### src/rtl/sm_pkg.sv
// sm_pkg
// Shared types and default sizing for the sequential-multiplier feeder slice.
//   feeder_state_e : feeder FSM states
//   sm_pair_t      : operand pair {a, b, tag} at the default sizing
//   SM_*           : default parameter values used by sm_feeder / sm_operand_fifo
package sm_pkg;

    localparam int unsigned SM_WIDTH          = 16;
    localparam int unsigned SM_TAG_W          = 4;
    localparam int unsigned SM_FIFO_DEPTH     = 4;
    localparam int unsigned SM_TIMEOUT_CYCLES = 64;

    typedef enum logic [1:0] {
        ST_IDLE,
        ST_ISSUE,
        ST_WAIT_BUSY,
        ST_WAIT_DONE
    } feeder_state_e;

    typedef struct packed {
        logic [SM_WIDTH-1:0] a;
        logic [SM_WIDTH-1:0] b;
        logic [SM_TAG_W-1:0] tag;
    } sm_pair_t;

endpackage

### src/rtl/sm_operand_fifo.sv
// sm_operand_fifo
// Synchronous FIFO of operand-pair structs with a registered occupancy count.
// Ports:
//   clk, reset  : clock, asynchronous active-high reset (empties the FIFO)
//   push        : write push_data when not full (ignored while full)
//   push_data   : entry to write
//   pop         : drop the head entry when not empty
//   head        : current head entry (valid while !empty)
//   full, empty : derived from the registered count only
module sm_operand_fifo
    import sm_pkg::*;
#(
    parameter int unsigned DEPTH = SM_FIFO_DEPTH,
    parameter type         T     = sm_pair_t
) (
    input  logic clk,
    input  logic reset,
    input  logic push,
    input  T     push_data,
    input  logic pop,
    output T     head,
    output logic full,
    output logic empty
);

    localparam int unsigned PW = $clog2(DEPTH);
    localparam int unsigned CW = PW + 1;
    localparam logic [CW-1:0] FULL_CNT = CW'(DEPTH);

    T              mem_q [DEPTH];
    logic [PW-1:0] wr_ptr_q, wr_ptr_d;
    logic [PW-1:0] rd_ptr_q, rd_ptr_d;
    logic [CW-1:0] count_q, count_d;
    logic          push_ok;
    logic          pop_ok;

    assign full    = (count_q == FULL_CNT);
    assign empty   = (count_q == '0);
    assign push_ok = push && !full;
    assign pop_ok  = pop && !empty;
    assign head    = mem_q[rd_ptr_q];

    always_comb begin
        wr_ptr_d = wr_ptr_q;
        rd_ptr_d = rd_ptr_q;
        count_d  = count_q;
        if (push_ok) begin
            wr_ptr_d = wr_ptr_q + PW'(1);
        end
        if (pop_ok) begin
            rd_ptr_d = rd_ptr_q + PW'(1);
        end
        if (push_ok && !pop_ok) begin
            count_d = count_q + CW'(1);
        end else if (pop_ok && !push_ok) begin
            count_d = count_q - CW'(1);
        end
    end

    always_ff @(posedge clk or posedge reset) begin
        if (reset) begin
            wr_ptr_q <= '0;
            rd_ptr_q <= '0;
            count_q  <= '0;
        end else begin
            wr_ptr_q <= wr_ptr_d;
            rd_ptr_q <= rd_ptr_d;
            count_q  <= count_d;
        end
    end

    // Storage needs no reset: entries are only read while count says they are valid.
    always_ff @(posedge clk) begin
        if (push_ok) begin
            mem_q[wr_ptr_q] <= push_data;
        end
    end

endmodule

### src/rtl/sm_feeder.sv
// sm_feeder
// Front-end for the 16x16 sequential multiplier: buffers operand pairs from a
// valid/ready stream, runs one multiplication at a time and returns the product
// with its tag on a valid/ready result stream.
// Ports:
//   clk, reset                        : clock, asynchronous active-high reset
//   in_valid/in_ready                 : operand-pair input handshake (in_ready = !full)
//   in_multiplicand/in_multiplier/in_tag : operand pair and user tag
//   mul_start                         : one-cycle start pulse to the multiplier
//   mul_multiplicand/mul_multiplier   : operands, held from start until completion
//   mul_product/mul_ready             : multiplier result and idle/done flag
//   res_valid/res_ready               : result output handshake
//   res_product/res_tag/res_err       : result, tag, timeout flag
//   busy                              : FSM active or FIFO non-empty
// Configuration:
//   SM_FEEDER_TIMEOUT_EN : enables the per-operation watchdog (TIMEOUT_CYCLES);
//                          without it the wait states wait indefinitely and res_err is 0.
module sm_feeder
    import sm_pkg::*;
#(
    parameter int unsigned WIDTH          = SM_WIDTH,
    parameter int unsigned FIFO_DEPTH     = SM_FIFO_DEPTH,
    parameter int unsigned TAG_W          = SM_TAG_W,
    parameter int unsigned TIMEOUT_CYCLES = SM_TIMEOUT_CYCLES
) (
    input  logic               clk,
    input  logic               reset,
    input  logic               in_valid,
    output logic               in_ready,
    input  logic [WIDTH-1:0]   in_multiplicand,
    input  logic [WIDTH-1:0]   in_multiplier,
    input  logic [TAG_W-1:0]   in_tag,
    output logic               mul_start,
    output logic [WIDTH-1:0]   mul_multiplicand,
    output logic [WIDTH-1:0]   mul_multiplier,
    input  logic [2*WIDTH-1:0] mul_product,
    input  logic               mul_ready,
    output logic               res_valid,
    input  logic               res_ready,
    output logic [2*WIDTH-1:0] res_product,
    output logic [TAG_W-1:0]   res_tag,
    output logic               res_err,
    output logic               busy
);

    typedef struct packed {
        logic [WIDTH-1:0] a;
        logic [WIDTH-1:0] b;
        logic [TAG_W-1:0] tag;
    } pair_t;

    if ((FIFO_DEPTH < 2) || ((FIFO_DEPTH & (FIFO_DEPTH - 1)) != 0)) begin : g_bad_depth
        $error("FIFO_DEPTH must be a power of two and at least 2");
    end
    if (TIMEOUT_CYCLES < 1) begin : g_bad_timeout
        $error("TIMEOUT_CYCLES must be at least 1");
    end

    pair_t fifo_in;
    pair_t fifo_head;
    logic  fifo_full;
    logic  fifo_empty;
    logic  pop;

    assign fifo_in = '{a: in_multiplicand, b: in_multiplier, tag: in_tag};

    sm_operand_fifo #(
        .DEPTH (FIFO_DEPTH),
        .T     (pair_t)
    ) u_fifo (
        .clk       (clk),
        .reset     (reset),
        .push      (in_valid),
        .push_data (fifo_in),
        .pop       (pop),
        .head      (fifo_head),
        .full      (fifo_full),
        .empty     (fifo_empty)
    );

    feeder_state_e      state_q, state_d;
    logic               start_q, start_d;
    logic [WIDTH-1:0]   a_q, a_d;
    logic [WIDTH-1:0]   b_q, b_d;
    logic [TAG_W-1:0]   tag_q, tag_d;
    logic               res_valid_q, res_valid_d;
    logic [2*WIDTH-1:0] res_product_q, res_product_d;
    logic [TAG_W-1:0]   res_tag_q, res_tag_d;
    logic               res_free;

`ifdef SM_FEEDER_TIMEOUT_EN
    localparam int unsigned     CNT_W     = $clog2(TIMEOUT_CYCLES + 1);
    localparam logic [CNT_W-1:0] CNT_LIMIT = CNT_W'(TIMEOUT_CYCLES - 1);
    logic [CNT_W-1:0] cnt_q, cnt_d;
    logic             res_err_q, res_err_d;
    logic             waiting;
`endif

    always_comb begin
        state_d       = state_q;
        start_d       = 1'b0;
        a_d           = a_q;
        b_d           = b_q;
        tag_d         = tag_q;
        res_valid_d   = res_valid_q;
        res_product_d = res_product_q;
        res_tag_d     = res_tag_q;
        pop           = 1'b0;
`ifdef SM_FEEDER_TIMEOUT_EN
        cnt_d         = cnt_q;
        res_err_d     = res_err_q;
`endif
        // A result being accepted this cycle frees the register for a refill.
        res_free = !res_valid_q || res_ready;
        if (res_valid_q && res_ready) begin
            res_valid_d = 1'b0;
        end

        case (state_q)
            ST_IDLE: begin
                if (!fifo_empty && mul_ready && res_free) begin
                    pop     = 1'b1;
                    a_d     = fifo_head.a;
                    b_d     = fifo_head.b;
                    tag_d   = fifo_head.tag;
                    start_d = 1'b1;
                    state_d = ST_ISSUE;
                end
            end
            ST_ISSUE: begin
`ifdef SM_FEEDER_TIMEOUT_EN
                cnt_d = '0;
`endif
                state_d = ST_WAIT_BUSY;
            end
            ST_WAIT_BUSY: begin
                if (!mul_ready) begin
                    state_d = ST_WAIT_DONE;
                end
            end
            ST_WAIT_DONE: begin
                if (mul_ready) begin
                    res_valid_d   = 1'b1;
                    res_product_d = mul_product;
                    res_tag_d     = tag_q;
`ifdef SM_FEEDER_TIMEOUT_EN
                    res_err_d     = 1'b0;
`endif
                    state_d       = ST_IDLE;
                end
            end
            default: state_d = ST_IDLE;
        endcase

`ifdef SM_FEEDER_TIMEOUT_EN
        // Normal completion in WAIT_DONE takes priority over the watchdog.
        waiting = (state_q == ST_WAIT_BUSY) || ((state_q == ST_WAIT_DONE) && !mul_ready);
        if (waiting) begin
            if (cnt_q == CNT_LIMIT) begin
                res_valid_d   = 1'b1;
                res_product_d = '0;
                res_tag_d     = tag_q;
                res_err_d     = 1'b1;
                state_d       = ST_IDLE;
            end else begin
                cnt_d = cnt_q + CNT_W'(1);
            end
        end
`endif
    end

    always_ff @(posedge clk or posedge reset) begin
        if (reset) begin
            state_q       <= ST_IDLE;
            start_q       <= 1'b0;
            a_q           <= '0;
            b_q           <= '0;
            tag_q         <= '0;
            res_valid_q   <= 1'b0;
            res_product_q <= '0;
            res_tag_q     <= '0;
`ifdef SM_FEEDER_TIMEOUT_EN
            cnt_q         <= '0;
            res_err_q     <= 1'b0;
`endif
        end else begin
            state_q       <= state_d;
            start_q       <= start_d;
            a_q           <= a_d;
            b_q           <= b_d;
            tag_q         <= tag_d;
            res_valid_q   <= res_valid_d;
            res_product_q <= res_product_d;
            res_tag_q     <= res_tag_d;
`ifdef SM_FEEDER_TIMEOUT_EN
            cnt_q         <= cnt_d;
            res_err_q     <= res_err_d;
`endif
        end
    end

    assign in_ready         = !fifo_full;
    assign mul_start        = start_q;
    assign mul_multiplicand = a_q;
    assign mul_multiplier   = b_q;
    assign res_valid        = res_valid_q;
    assign res_product      = res_product_q;
    assign res_tag          = res_tag_q;
    assign busy             = (state_q != ST_IDLE) || !fifo_empty;
`ifdef SM_FEEDER_TIMEOUT_EN
    assign res_err          = res_err_q;
`else
    assign res_err          = 1'b0;
`endif

endmodule

### config.mk
export PLATFORM = ihp-sg13g2
export DESIGN_NAME = sm_feeder
export DESIGN_NICKNAME = d
export VERILOG_FILES = /design/src/rtl/sm_pkg.sv /design/src/rtl/sm_operand_fifo.sv /design/src/rtl/sm_feeder.sv
export SDC_FILE = /design/constraint.sdc
export NUM_CORES = 1
export LEC_CHECK = 0
export ABC_CLOCK_PERIOD_IN_PS = 5100
export BUFFER_PORTS_ARGS = -buffer_cell sg13g2_buf_2
export CAP_MARGIN = 0
export CORE_AREA = 25 25 226 209
export CTS_CLUSTER_SIZE = 6
export DETAILED_ROUTE_END_ITERATION = 7
export DIE_AREA = 0 0 251 234
export PLACE_DENSITY = 0.8
export SLEW_MARGIN = 20
export SYNTH_ARGS = -nofsm -noshare
export SYNTH_HDL_FRONTEND = slang
export SYNTH_SLANG_ARGS = --single-unit
### constraint.sdc
create_clock -name clk -period 5.1 [get_ports clk]
set_input_delay 0.51 -clock clk [delete_from_list [all_inputs] [get_ports clk]]
set_output_delay 0.51 -clock clk [all_outputs]
set_load 0.02 [all_outputs]
### ihp-sg13g2_excerpts/config.mk
# From ihp-sg13g2/config.mk (excerpt)
# The design's config.mk overrides what is set with ?=.
export DONT_USE_CELLS += \
sg13g2_lgcp_1 \
sg13g2_sighold \
sg13g2_slgcp_1 \
sg13g2_dfrbp_2
export IO_PLACER_V ?= Metal2
export IO_PLACER_H ?= Metal3
export MIN_ROUTING_LAYER    ?= Metal2
export MAX_ROUTING_LAYER    ?= Metal5
### ihp-sg13g2_excerpts/tech.lef
# From ihp-sg13g2/lef/sg13g2_tech.lef (excerpt)
LAYER Metal1
  TYPE ROUTING ;
  DIRECTION HORIZONTAL ;
  PITCH 0.42 ;
  WIDTH 0.16 ;
END Metal1
LAYER Metal2
  TYPE ROUTING ;
  DIRECTION VERTICAL ;
  PITCH 0.48 ;
  WIDTH 0.20 ;
END Metal2
LAYER Metal3
  TYPE ROUTING ;
  DIRECTION HORIZONTAL ;
  PITCH 0.42 ;
  WIDTH 0.20 ;
END Metal3
LAYER Metal4
  TYPE ROUTING ;
  DIRECTION VERTICAL ;
  PITCH 0.48 ;
  WIDTH 0.20 ;
END Metal4
LAYER Metal5
  TYPE ROUTING ;
  DIRECTION HORIZONTAL ;
  PITCH 0.42 ;
  WIDTH 0.20 ;
END Metal5
# From ihp-sg13g2/lef/sg13g2_stdcell.lef (excerpt)
SITE CoreSite
  CLASS CORE ;
  SIZE 0.48 BY 3.78 ;
END CoreSite
### ihp-sg13g2_excerpts/setRC.tcl
# From ihp-sg13g2/setRC.tcl (excerpt)
# Resistance in kohm and capacitance in pF, per um of wire. Final timing uses extracted values instead.
set_layer_rc -layer Metal2 -resistance 2.53519E-03 -capacitance 1.69121E-04
set_layer_rc -layer Metal3 -resistance 1.54329E-03 -capacitance 1.82832E-04
set_layer_rc -layer Metal4 -resistance 6.31424E-04 -capacitance 1.66454E-04
set_layer_rc -layer Metal5 -resistance 6.84051E-04 -capacitance 8.57431E-05
set_wire_rc -signal -resistance 2.07259E-03 -capacitance 1.73072E-04
set_wire_rc -clock -resistance 2.48603E-03 -capacitance 1.44812E-04
### ihp-sg13g2_excerpts/cells.lib
/* An excerpt, not the whole library; the values are those that the flow read. It holds, for a
   selection of cell families, the type with the most total area after synthesis of run 1. Some
   cells of the worst setup path after layout of run 1 are included. Some of that path's arcs have
   their delay table, in full. Where several tables fit an arc's edges, the slowest sets its delay;
   tables that set no delay on this path are left out. Further tables are examples, with their first
   few index points only. Everything else is left out. */
/* ihp-sg13g2/lib/sg13g2_stdcell_typ_1p20V_25C.lib */
library (sg13g2_stdcell_typ_1p20V_25C) {
  delay_model : table_lookup;
  capacitive_load_unit (1,pf);
  leakage_power_unit : "1pW";
  time_unit : "1ns";
  voltage_unit : "1V";
  input_threshold_pct_fall : 50;
  input_threshold_pct_rise : 50;
  nom_temperature : 25;
  nom_voltage : 1.2;
  output_threshold_pct_fall : 50;
  output_threshold_pct_rise : 50;
  slew_lower_threshold_pct_fall : 20;
  slew_lower_threshold_pct_rise : 20;
  slew_upper_threshold_pct_fall : 80;
  slew_upper_threshold_pct_rise : 80;
  operating_conditions (sg13g2_stdcell_typ_1p20V_25C) {
    process : 1;
    temperature : 25;
    voltage : 1.2;
  }
  lu_table_template (TIMING_DELAY_7x7ds1) {
    variable_1 : input_net_transition;
    variable_2 : total_output_net_capacitance;
  }
  power_lut_template (passive_POWER_7x1ds1) {
    variable_1 : input_transition_time;
  }
  cell (sg13g2_a21oi_2) {
    area : 14.5152;
    pin (Y) {
      direction : "output";
      function : "!((A1*A2)+B1)";
      timing () {
        related_pin : "A2";
        timing_sense : negative_unate;
        timing_type : combinational;
        cell_rise (TIMING_DELAY_7x7ds1) {
          index_1 ("0.0186, 0.0966, 0.174, 0.3294, 0.6408, 1.263, 2.5074");
          index_2 ("0.001, 0.0468, 0.078, 0.1296, 0.216, 0.36, 0.6");
          values ( \
            "0.0509954, 0.185723, 0.276053, 0.425305, 0.674506, 1.09062, 1.78287", \
            "0.0785486, 0.218856, 0.309313, 0.458601, 0.708429, 1.12431, 1.81796", \
            "0.0945351, 0.246691, 0.338073, 0.487466, 0.737381, 1.15398, 1.84574", \
            "0.115043, 0.29586, 0.39299, 0.545452, 0.796008, 1.21197, 1.90491", \
            "0.139365, 0.374467, 0.487033, 0.653668, 0.913164, 1.33236, 2.02566", \
            "0.166534, 0.485578, 0.62723, 0.82579, 1.11708, 1.55978, 2.26214", \
            "0.203125, 0.633946, 0.824522, 1.08217, 1.43557, 1.9471, 2.70491" \
          );
        }
      }
    }
    pin (A1) {
      direction : "input";
      capacitance : 0.00581304;
    }
    pin (A2) {
      direction : "input";
      capacitance : 0.00608028;
    }
    pin (B1) {
      direction : "input";
      capacitance : 0.00564011;
    }
  }
  cell (sg13g2_buf_16) {
    area : 45.36;
    cell_leakage_power : 1385.39;
    pin (X) {
      direction : "output";
      function : "A";
    }
    pin (A) {
      direction : "input";
      capacitance : 0.0170499;
    }
  }
  cell (sg13g2_dfrbpq_1) {
    area : 48.9888;
    cell_leakage_power : 510.516;
    pin (Q) {
      direction : "output";
      function : "IQ";
    }
    pin (CLK) {
      direction : "input";
      capacitance : 0.00276968;
      internal_power () {
        rise_power (passive_POWER_7x1ds1) {
          index_1 ("0.0186, 0.0966");
          values ( \
            "0.0110468, 0.0106605" \
          );
        }
      }
    }
    pin (D) {
      direction : "input";
      capacitance : 0.00141962;
    }
    pin (RESET_B) {
      direction : "input";
      capacitance : 0.00508666;
    }
    ff (IQ,IQN) {
      clear : "RESET_B'";
      clocked_on : "CLK";
      next_state : "D";
    }
  }
  cell (sg13g2_mux2_1) {
    area : 18.144;
    cell_leakage_power : 246.339;
    pin (X) {
      direction : "output";
      function : "(!S*A0)+(S*A1)";
    }
    pin (A0) {
      direction : "input";
      capacitance : 0.00278055;
    }
    pin (A1) {
      direction : "input";
      capacitance : 0.00288461;
    }
    pin (S) {
      direction : "input";
      capacitance : 0.00505031;
    }
  }
  cell (sg13g2_mux2_2) {
    area : 19.9584;
    pin (X) {
      direction : "output";
      function : "(!S*A0)+(S*A1)";
      timing () {
        related_pin : "S";
        timing_sense : positive_unate;
        timing_type : combinational;
        when : "(!A0 * A1)";
        cell_fall (TIMING_DELAY_7x7ds1) {
          index_1 ("0.0186, 0.0966, 0.174, 0.3294, 0.6408, 1.263, 2.5074");
          index_2 ("0.001, 0.0468, 0.078, 0.1296, 0.216, 0.36, 0.6");
          values ( \
            "0.129359, 0.208098, 0.245825, 0.305099, 0.401617, 0.561606, 0.827789", \
            "0.16078, 0.239513, 0.277549, 0.336717, 0.43339, 0.593449, 0.860206", \
            "0.184982, 0.264767, 0.302877, 0.362261, 0.45912, 0.619209, 0.885455", \
            "0.22366, 0.306787, 0.345415, 0.405203, 0.502309, 0.662273, 0.928614", \
            "0.281418, 0.371096, 0.410847, 0.471371, 0.568473, 0.729071, 0.995039", \
            "0.359791, 0.461775, 0.503719, 0.566228, 0.663517, 0.823924, 1.09", \
            "0.466823, 0.587272, 0.633691, 0.699675, 0.7999, 0.959665, 1.22613" \
          );
        }
      }
    }
    pin (A0) {
      direction : "input";
      capacitance : 0.00277208;
    }
    pin (A1) {
      direction : "input";
      capacitance : 0.00287527;
    }
    pin (S) {
      direction : "input";
      capacitance : 0.00504218;
    }
  }
  cell (sg13g2_xnor2_1) {
    area : 14.5152;
    cell_leakage_power : 194.767;
    pin (Y) {
      direction : "output";
      function : "!(A^B)";
    }
    pin (A) {
      direction : "input";
      capacitance : 0.00562179;
    }
    pin (B) {
      direction : "input";
      capacitance : 0.00508831;
    }
  }
}
# ---- The excerpt's cells in the synthesized netlist of run 1
# cell count area_um2
set synth_cell_usage {}
lappend synth_cell_usage {dfrbpq_1 227 11120.5}
lappend synth_cell_usage {mux2_1 198 3592.5}
lappend synth_cell_usage {buf_16 13 589.7}
lappend synth_cell_usage {mux2_2 19 379.2}
lappend synth_cell_usage {xnor2_1 4 58.1}
lappend synth_cell_usage {a21oi_2 1 14.5}
lappend synth_cell_usage {{other types (27)} 113 2188.2}
lappend synth_cell_usage {total 575 17942.6}

# ---- Worst setup path after layout of run 1, arc by arc
# Extracted parasitics: loads include the wires, and delays are computed at the effective capacitance, not at the whole load.
dict set report layout_path_start {
  path_kind {reg-to-reg}
  launch_clock_arrival_ns 0.2970
}
# cell pins edge_in_out wire_delay_in_ns in_slew_ns fanout output_load_pF cell_delay_ns
set layout_arcs {}
lappend layout_arcs {dfrbpq_1 CLK->Q rise->rise 0.0000 0.0237 8 0.0413 0.2733}
lappend layout_arcs {nor2_2 A->Y rise->fall 0.0009 0.1724 2 0.0112 0.0883}
lappend layout_arcs {a21oi_2 A2->Y fall->rise 0.0001 0.0558 6 0.0255 0.1374}
lappend layout_arcs {nand3_1 C->Y rise->fall 0.0002 0.1277 8 0.0585 0.4435}
lappend layout_arcs {buf_1 A->X fall->fall 0.0003 0.4904 8 0.0613 0.3001}
lappend layout_arcs {buf_1 A->X fall->fall 0.0022 0.1962 8 0.0580 0.2444}
lappend layout_arcs {mux2_2 S->X fall->fall 0.0015 0.1842 1 0.0032 0.1913}
dict set report layout_capture {
  arrival_time_ns 1.9805
  required_time_ns 5.2810
  setup_slack_ns 3.3006
}

==> flow_metrics.tcl, run 1 <==
set metrics [dict create \
    status "complete, no violations" \
    wl_metal3_mm 15.3 \
    routabilityCongestion 0.619 \
    wirelength_mm 30.2 \
    cp-start-kind "flip-flop" \
    hold_violations 0 \
    routedWlPerCell_um 32.7 \
    ys.flop_type "dfrbpq_1" \
    finalCriticalPeriod_ns 1.80 \
    worstPathRequired_ns 5.28 \
    cts_buffers 47 \
    gr-usage-all-layers 0.0680 \
    nWellTaps 0 \
    dp_hpwl_mm 23.0 \
    rsz0062_at_grt "no" \
    synth_top_area_frac 0.620 \
    finClkSkew_ns 0.00857 \
    endpoint_kind "flip-flop" \
    yosys_warnings 1 \
    ant_nets 0 \
    yosys_register_bits 227 \
    initial_core_util 0.494 \
    path_clk_slew_ns 0.02 \
    cts_resized 0 \
    clock.fmax_mhz 556 \
    layout_commonest_cell "dfrbpq_1" \
    areaGrowthSynthToFinish_pct 21.1 \
    numClockSinks 227 \
    ys_seq_area_frac 0.620 \
    postSynthCellCount 575 \
    setup_slack_ns 3.30 \
    die_area_mm2 0.0587 \
    dieHeight_um 234 \
    clock_path_buffers 3 \
    tightestPinTransition_ns 0.490 \
    setup_tns_ns 0 \
    antenna_found_initial 0 \
    synth_area_leaders "dfrbpq_1, mux2_1, mux4_1, buf_16, mux2_2" \
    cts_max_level 3 \
    cts_tree "built" \
    grt_overflow 0 \
    peakVddDrop_mv 5.97 \
    diodes 0 \
    path_max_fanout 8 \
    cap_violations 0 \
    finalSetupViolations 0 \
    die_w_um 251 \
    synthDistinctLibCells 33 \
    num-nets-final 995 \
    postCtsSetupBuffers 0 \
    grt_pass1_wl_mm 45.5 \
    holdCritPathClass "reg -> reg" \
    clock_latency_ns 0.30 \
    fillCellCount 1703 \
    path_class "reg -> reg" \
    p_per_area_mw_per_mm2 350 \
    io-pin-count 146 \
    dp_slack_ns 2.97 \
    portBuffers 144 \
    detail_route.iter0.violations 186 \
    fanout_violations 0 \
    grt_max_degree 9 \
    leakage_nw 1100 \
    drc 0 \
    yosysTopAreaCell "dfrbpq_1" \
    synth.cell_area_mm2 0.0179 \
    cts-root-buf "buf_8" \
    drt_pass1_iterations 5 \
    hold_buffers 0 \
    routed_via_density 5.68 \
    synth.avg_cell_area_um2 31.2 \
    fin_crit_sh 0.353 \
    layout-drive-gt1-share 0.235 \
    mostFrequentLayoutCells "dfrbpq_1, mux2_1, buf_2, tiehi, buf_1" \
    fin_total_pwr_mw 7.61 \
    rows 48 \
    core_mm2 0.0363 \
    vias 5241 \
    wl_metal2_mm 14.8 \
    max_slew_margin 0.804 \
    critical_path_arrival_ns 1.98 \
    metal4WireLength_um 36 \
    slew_viol_final 0 \
    grt_pass1_vias 6063 \
]
## synthesized netlist by cell type (all sizes together), types with 2 or more instances
library cell  number
xnor2              4
nor2               5
dfrbpq           227
inv               10
o21ai              3
nand3              5
buf               41
nand2              5
a21oi              3
mux4              36
mux2             217
and2               2
a221oi             2
nand4              4
## routing by layer
layer   track usage  vias to the layer above  part of all wire
Metal5            0                        -                 0
Metal4            0                        0            0.0012
Metal3        0.125                       11              0.51
Metal2        0.148                     2357              0.49
Metal1            -                     2873                 -
## final timing paths
kind | from | end | slack (ns) | cells past startpoint
setup / recovery | u_fifo.count_q[0] | u_fifo.mem_q[1][1] | 3.30 | 6
hold / removal | u_fifo.wr_ptr_q[1] | u_fifo.wr_ptr_q[1] | 0.30 | 1
setup reg to reg | u_fifo.count_q[0] | u_fifo.mem_q[1][1] | 3.30 | 6
hold reg to reg | u_fifo.wr_ptr_q[1] | u_fifo.wr_ptr_q[1] | 0.30 | 1
max in group asynchronous | reset | mul_multiplicand[2] | 3.80 | 5
min in group asynchronous | reset | res_tag[2] | 0.45 | 2
## power breakdown
part | switching (mW) | internal, mW
registers | 0.322 | 3.64
logic | 0.709 | 1.10
clock network | 0.571 | 1.26
## cell families (layout without fill, tap and decap cells)
family	count (synthesis)	count (layout)	share of synthesized area
mux	253	253	0.298
flops	227	227	0.620
buf+inv	51	256	0.0571
simple gates	28	28	0.0148
compound gates	9	9	0.00566
xor+xnor	5	5	0.00404
other cells	2	145	0.000809
## per-stage QoR
step                cell area (um^2)  cells  hold WS, ns   util
floorplan                      19000    718        0.280      -
global placement               19700    873        0.293  0.542
detailed placement             19700    873        0.305  0.542
CTS                            21700    923        0.306  0.598
global route                   21700    923        0.318  0.598
finish                         21700    923        0.304  0.598
## state kept, by name, indices dropped and copies added, names as in the netlist
name	cells
res_tag	4
mul_multiplicand	16
u_fifo.rd_ptr_q	2
mul_start	1
mul_multiplier	16
u_fifo.count_q	3
state_q	2
u_fifo.mem_q	144
u_fifo.wr_ptr_q	2
tag_q	4
res_product	32
res_valid	1
## layout make-up
type / count / area (um^2) / area share
Timing Repair Buffer: 196 / 1680 / 0.0775
Sequential cell: 227 / 11100 / 0.512
Multi-Input combinational cell: 295 / 5780 / 0.266
Clock buffer: 49 / 2030 / 0.0933
Tie cell: 145 / 1050 / 0.0484
Clock inverter: 1 / 5.44 / 0.000250
Inverter: 10 / 59.9 / 0.00276
## critical path: stages, from the launching register on
cell      delay (ns)
dfrbpq_1        0.27
nor2_2          0.09
a21oi_2         0.14
nand3_1         0.44
buf_1           0.30
buf_1           0.24
mux2_2          0.19
(Power assumes the default switching activity.)
==> run 2: changes to the inputs <==
ABC_CLOCK_PERIOD_IN_PS = 1700   (was 5100)
clock period = 1.7 ns   (was 5.1 ns; I/O delays follow)
==> run 2 against run 1 <==
- total power grew to 3.0 times the previous value
- global-route usage shrank 0.21 points
- highest routed layer is now Metal5
- die area is the same
- worst setup slack lost 3.0 ns
- sequential power grew to 3.0 times the previous value
- flip-flop and latch count is the same
- wire length shrank 2.0%
==> flow_metrics.tcl, run 2 (synthesis results as in run 1) <==
set metrics [dict create \
    wirelength_mm 29.6 \
    fin_cells 945 \
    tightestPinTransition_ns 0.297 \
    dp_hpwl_mm 22.9 \
    power_frac_seq 0.520 \
    cp-start-kind "flip-flop" \
    routabilityCongestion 0.612 \
    power_switching_mw 4.75 \
    largest_register "u_fifo.mem_q" \
    largest_reg_flops 144 \
    die_w_um 251 \
    clock.fmax_mhz 726 \
    detail_route.iter0.violations 248 \
    fin_crit_sh 0.810 \
    initial_core_util 0.494 \
    cts_tree "built" \
    routed_via_density 5.70 \
    vias 5382 \
    endpoint_kind "flip-flop" \
    final_cell_area_mm2 0.0220 \
    cts_buffers 47 \
    grt_pass1_wl_mm 44.2 \
    cts_resized 0 \
    p_per_area_mw_per_mm2 1040 \
    status "complete, no violations" \
    path_clk_slew_ns 0.02 \
    grt_overflow 0 \
    gr-usage-all-layers 0.0658 \
    drt_pass1_iterations 4 \
    critical_path_arrival_ns 1.55 \
    path_class "reg -> reg" \
    ant_nets 0 \
    portBuffers 144 \
    leakage_nw 1090 \
    finalCriticalPeriod_ns 1.38 \
    antenna_found_initial 0 \
    layout_commonest_cell "dfrbpq_1" \
    slew_viol_final 0 \
    wl_metal2_mm 14.3 \
    peakVddDrop_mv 15.7 \
    reg2reg_setup_slack_ns 0.32 \
    placedCellCount 895 \
    areaGrowthSynthToFinish_pct 22.5 \
    finalSetupViolations 0 \
    die_area_mm2 0.0587 \
    cap_violations 0 \
    pwr-share-comb 0.241 \
    grt_max_degree 9 \
    num-nets-final 1017 \
    finClkSkew_ns 0.00846 \
    fanout_violations 0 \
    rsz0062_at_grt "no" \
    clock_path_buffers 3 \
    max_slew_margin 0.881 \
    nWellTaps 0 \
    p_int_mw 18.1 \
    routedWlPerCell_um 31.3 \
    p_clk_frac 0.239 \
    path_max_fanout 8 \
    rows 48 \
    layout-drive-gt1-share 0.247 \
    metal4WireLength_um 85 \
    p_sw_frac 0.208 \
    numClockSinks 227 \
    holdCritPathClass "in -> reg" \
    dieHeight_um 234 \
    clock_latency_ns 0.30 \
    postCtsSetupBuffers 0 \
    fin_total_pwr_mw 22.8 \
    mostFrequentLayoutCells "dfrbpq_1, mux2_1, buf_2, tiehi, buf_1" \
    cts-root-buf "buf_8" \
    setup_tns_ns 0 \
    worstPathRequired_ns 1.87 \
    place_area_mm2 0.0199 \
    diodes 0 \
    grt_pass1_vias 6155 \
    drc 0 \
    io-pin-count 146 \
    wl_metal3_mm 15.2 \
    core_mm2 0.0363 \
    hold_buffers 0 \
    hold_violations 0 \
    cts_max_level 3 \
]
==> run 2: changes by cell type in the layout (fill, tap and decap cells not counted), sizes merged <==
cell,change
buf,+22
==> run 2: through the flow <==
stage / setup slack [ns] / util / hold slack, ns
floorplan: 0.599 / - / 0.251
finish: 0.323 / 0.605 / 0.0617
detailed placement: 0.294 / 0.549 / 0.303
global placement: 0.388 / 0.549 / 0.298
CTS: 0.293 / 0.605 / 0.0371
global route: 0.180 / 0.605 / 0.0318
==> run 2: power groups by stage <==
stage                     logic [mW]  registers [mW]  clock network [mW]
after CTS                       5.59            11.9                5.51
after global routing            5.92            12.1                5.70
final                           5.51            11.9                5.45
after global placement          5.46            11.9                   0
after detailed placement        5.55            12.0                   0
after floorplan                 4.18            12.0                   0
==> run 2: metal layers <==
| metal | share of wire | track usage |
|---|---|---|
| Metal2 | 0.48 | 0.141 |
| Metal5 | 0.00024 | 0 |
| Metal4 | 0.0029 | 0 |
| Metal3 | 0.51 | 0.123 |
==> run 2: cell type report <==
| class | count | area [um^2] |
|---|---|---|
| inverters | 10 | 61.7 |
| fillers | 1662 | 14300 |
| multi-input cells | 295 | 5780 |
| tie cells | 145 | 1050 |
| flip-flops and latches | 227 | 11100 |
| clock inverters | 1 | 5.44 |
| repair buffers | 218 | 1930 |
| clock buffers | 49 | 2030 |
==> run 2: critical path, stage by stage (launching register included) <==
cell and delay [ns]:
dfrbpq_1 0.26, nor2_2 0.08, a21oi_2 0.15, nand3_1 0.20, buf_2 0.19, buf_1 0.20
mux2_1 0.18
==> run 2: final timing paths <==
path,from,endpoint,cells past startpoint
worst max-delay path,u_fifo.count_q[0],u_fifo.mem_q[1][11],6
worst min-delay path,mul_product[24],res_product[24],2
worst max register to register,u_fifo.count_q[0],u_fifo.mem_q[1][11],6
worst min register to register,u_fifo.wr_ptr_q[1],u_fifo.wr_ptr_q[1],1
max in group asynchronous,reset,u_fifo.rd_ptr_q[0],4
min in group asynchronous,reset,res_product[4],3
==> run 3: changes to the inputs <==
ABC_CLOCK_PERIOD_IN_PS = 1450   (was 1700)
clock period = 1.45 ns   (was 1.7 ns; I/O delays follow)
==> run 3 against run 2 <==
- flip-flop and latch count is the same
- count of clock-buffer cells in the layout is the same
- via count shrank 1.3%
- clock skew shrank 0.00091 ns
- design area grew 0.32%
- register-to-register slack lost 0.21 ns
- first-iteration DRC count shrank 37%
- worst setup slack lost 0.21 ns
- sequential power grew 17%
- largest power group unchanged
==> flow_metrics.tcl, run 3 (synthesis results as in run 1) <==
set metrics [dict create \
    status "complete, no violations" \
    fin_total_pwr_mw 26.9 \
    finalCriticalPeriod_ns 1.34 \
    layout-drive-gt1-share 0.262 \
    clock_path_buffers 3 \
    leakage_nw 1100 \
    critical_path_arrival_ns 1.51 \
    largest_reg_flops 144 \
    dp_slack_ns 0.0937 \
    grt_overflow 0 \
    path_max_fanout 8 \
    slowest_delay_ns 0.37 \
    antenna_found_initial 0 \
    rows 48 \
    hold_violations 0 \
    cap_violations 0 \
    routabilityCongestion 0.616 \
    num-nets-final 1015 \
    cp-start-kind "flip-flop" \
    routed_via_density 5.64 \
    postCtsSetupBuffers 0 \
    pwr-share-comb 0.246 \
    peakVddDrop_mv 11.4 \
    cts_tree "built" \
    drt_pass1_iterations 4 \
    grt_pass1_vias 6148 \
    p_per_area_mw_per_mm2 1220 \
    tightestPinTransition_ns 0.329 \
    worstSetupPathDepth 5 \
    worstPathRequired_ns 1.62 \
    fanout_violations 0 \
    path_cells "nor2_2 -> a21oi_2 -> and3_1 -> buf_2 -> mux2_1" \
    layout_commonest_cell "dfrbpq_1" \
    reg2regPathDepth 5 \
    p_int_mw 21.3 \
    routedWlPerCell_um 31.9 \
    setup_slack_ns 0.113 \
    ant_nets 0 \
    dp_hpwl_mm 23.2 \
    power_frac_seq 0.516 \
    postLayoutCoreUtil 0.607 \
    finClkSkew_ns 0.00755 \
    die_area_mm2 0.0587 \
    p_sw_frac 0.210 \
    holdCritPathClass "in -> reg" \
    cts_buffers 47 \
    setup_tns_ns 0 \
    hold_buffers 0 \
    grt_max_degree 9 \
    vias 5314 \
    portBuffers 144 \
    nWellTaps 0 \
    grt_pass1_wl_mm 45.1 \
    place_area_mm2 0.0200 \
    p_clk_frac 0.238 \
    die_w_um 251 \
    largest_register "u_fifo.mem_q" \
    areaGrowthSynthToFinish_pct 22.9 \
    core_mm2 0.0363 \
    diodes 0 \
    cts-root-buf "buf_8" \
    fin_crit_sh 0.922 \
    path_clk_slew_ns 0.02 \
    gr-usage-all-layers 0.0671 \
    mostFrequentLayoutCells "dfrbpq_1, mux2_1, buf_2, tiehi, buf_1" \
    io-pin-count 146 \
    final_cell_area_mm2 0.0220 \
    critPathTopFamily "simple AND/OR/NAND/NOR gates" \
    fin_cells 943 \
    path_class "reg -> reg" \
    clock.fmax_mhz 748 \
    timing.critical_path.buf_inv 1 \
    max_slew_margin 0.869 \
    initial_core_util 0.494 \
    rsz0062_at_grt "no" \
    clock_latency_ns 0.30 \
    cts_max_level 3 \
    wirelength_mm 30.1 \
    holdPathStages 2 \
    hold_slack_ns 0.0353 \
    detail_route.iter0.violations 156 \
    power_switching_mw 5.66 \
    finalSetupViolations 0 \
    numClockSinks 227 \
    drc 0 \
    endpoint_kind "flip-flop" \
    dieHeight_um 234 \
    cts_resized 0 \
    placedCellCount 893 \
    cpMaxStageDelayCell "and3_1" \
    slew_viol_final 0 \
]
==> run 3: cell count changes in the layout (fill, tap and decap cells not counted) <==
cell | previous run | this run
buf_1 | 59 | 43
buf_2 | 154 | 162
buf_4 | 2 | 5
buf_8 | 12 | 15
==> run 3: worst paths after layout <==
path	start	endpoint	slack, ns
setup / recovery	u_fifo.count_q[0]	u_fifo.mem_q[0][8]	0.11
hold / removal	mul_ready	state_q[0]	0.04
setup reg to reg	u_fifo.count_q[0]	u_fifo.mem_q[0][8]	0.11
hold reg to reg	u_fifo.wr_ptr_q[1]	u_fifo.wr_ptr_q[1]	0.30
max in group asynchronous	reset	mul_multiplicand[11]	0.87
min in group asynchronous	reset	res_product[0]	0.12
==> run 3: layout make-up <==
| cell class | instances | area (um^2) |
|---|---|---|
| tie cells | 145 | 1050 |
| clock inverters | 1 | 5.44 |
| repair buffers | 216 | 2000 |
| clock buffers | 49 | 2030 |
| flip-flops and latches | 227 | 11100 |
| multi-input cells | 295 | 5780 |
| fillers | 1623 | 14300 |
| inverters | 10 | 61.7 |
==> run 3: metal layers <==
metal	GRT usage	vias up	wire length (um)
Metal2	0.144	2391	14700
Metal3	0.126	7	15400
Metal4	0	0	22
Metal5	0	-	0
Metal1	-	2916	-
==> run 3: worst reg2reg max path: cells and delay by family, from the launching register on <==
family / cells / stage delay (ns)
buffers and inverters: 1 / 0.19
flip-flops: 1 / 0.26
AO/OA/AOI/OAI: 1 / 0.14
AND/OR/NAND/NOR: 2 / 0.45
multiplexers: 1 / 0.17
==> run 3: power by group through the flow <==
stage	Combinational, mW	Sequential (mW)	Clock (mW)
final	6.62	13.9	6.41
after global routing	7.09	14.2	6.73
after CTS	6.72	13.9	6.49
after detailed placement	6.66	14.0	0
after global placement	6.60	13.9	0
after floorplan	4.90	14.1	0
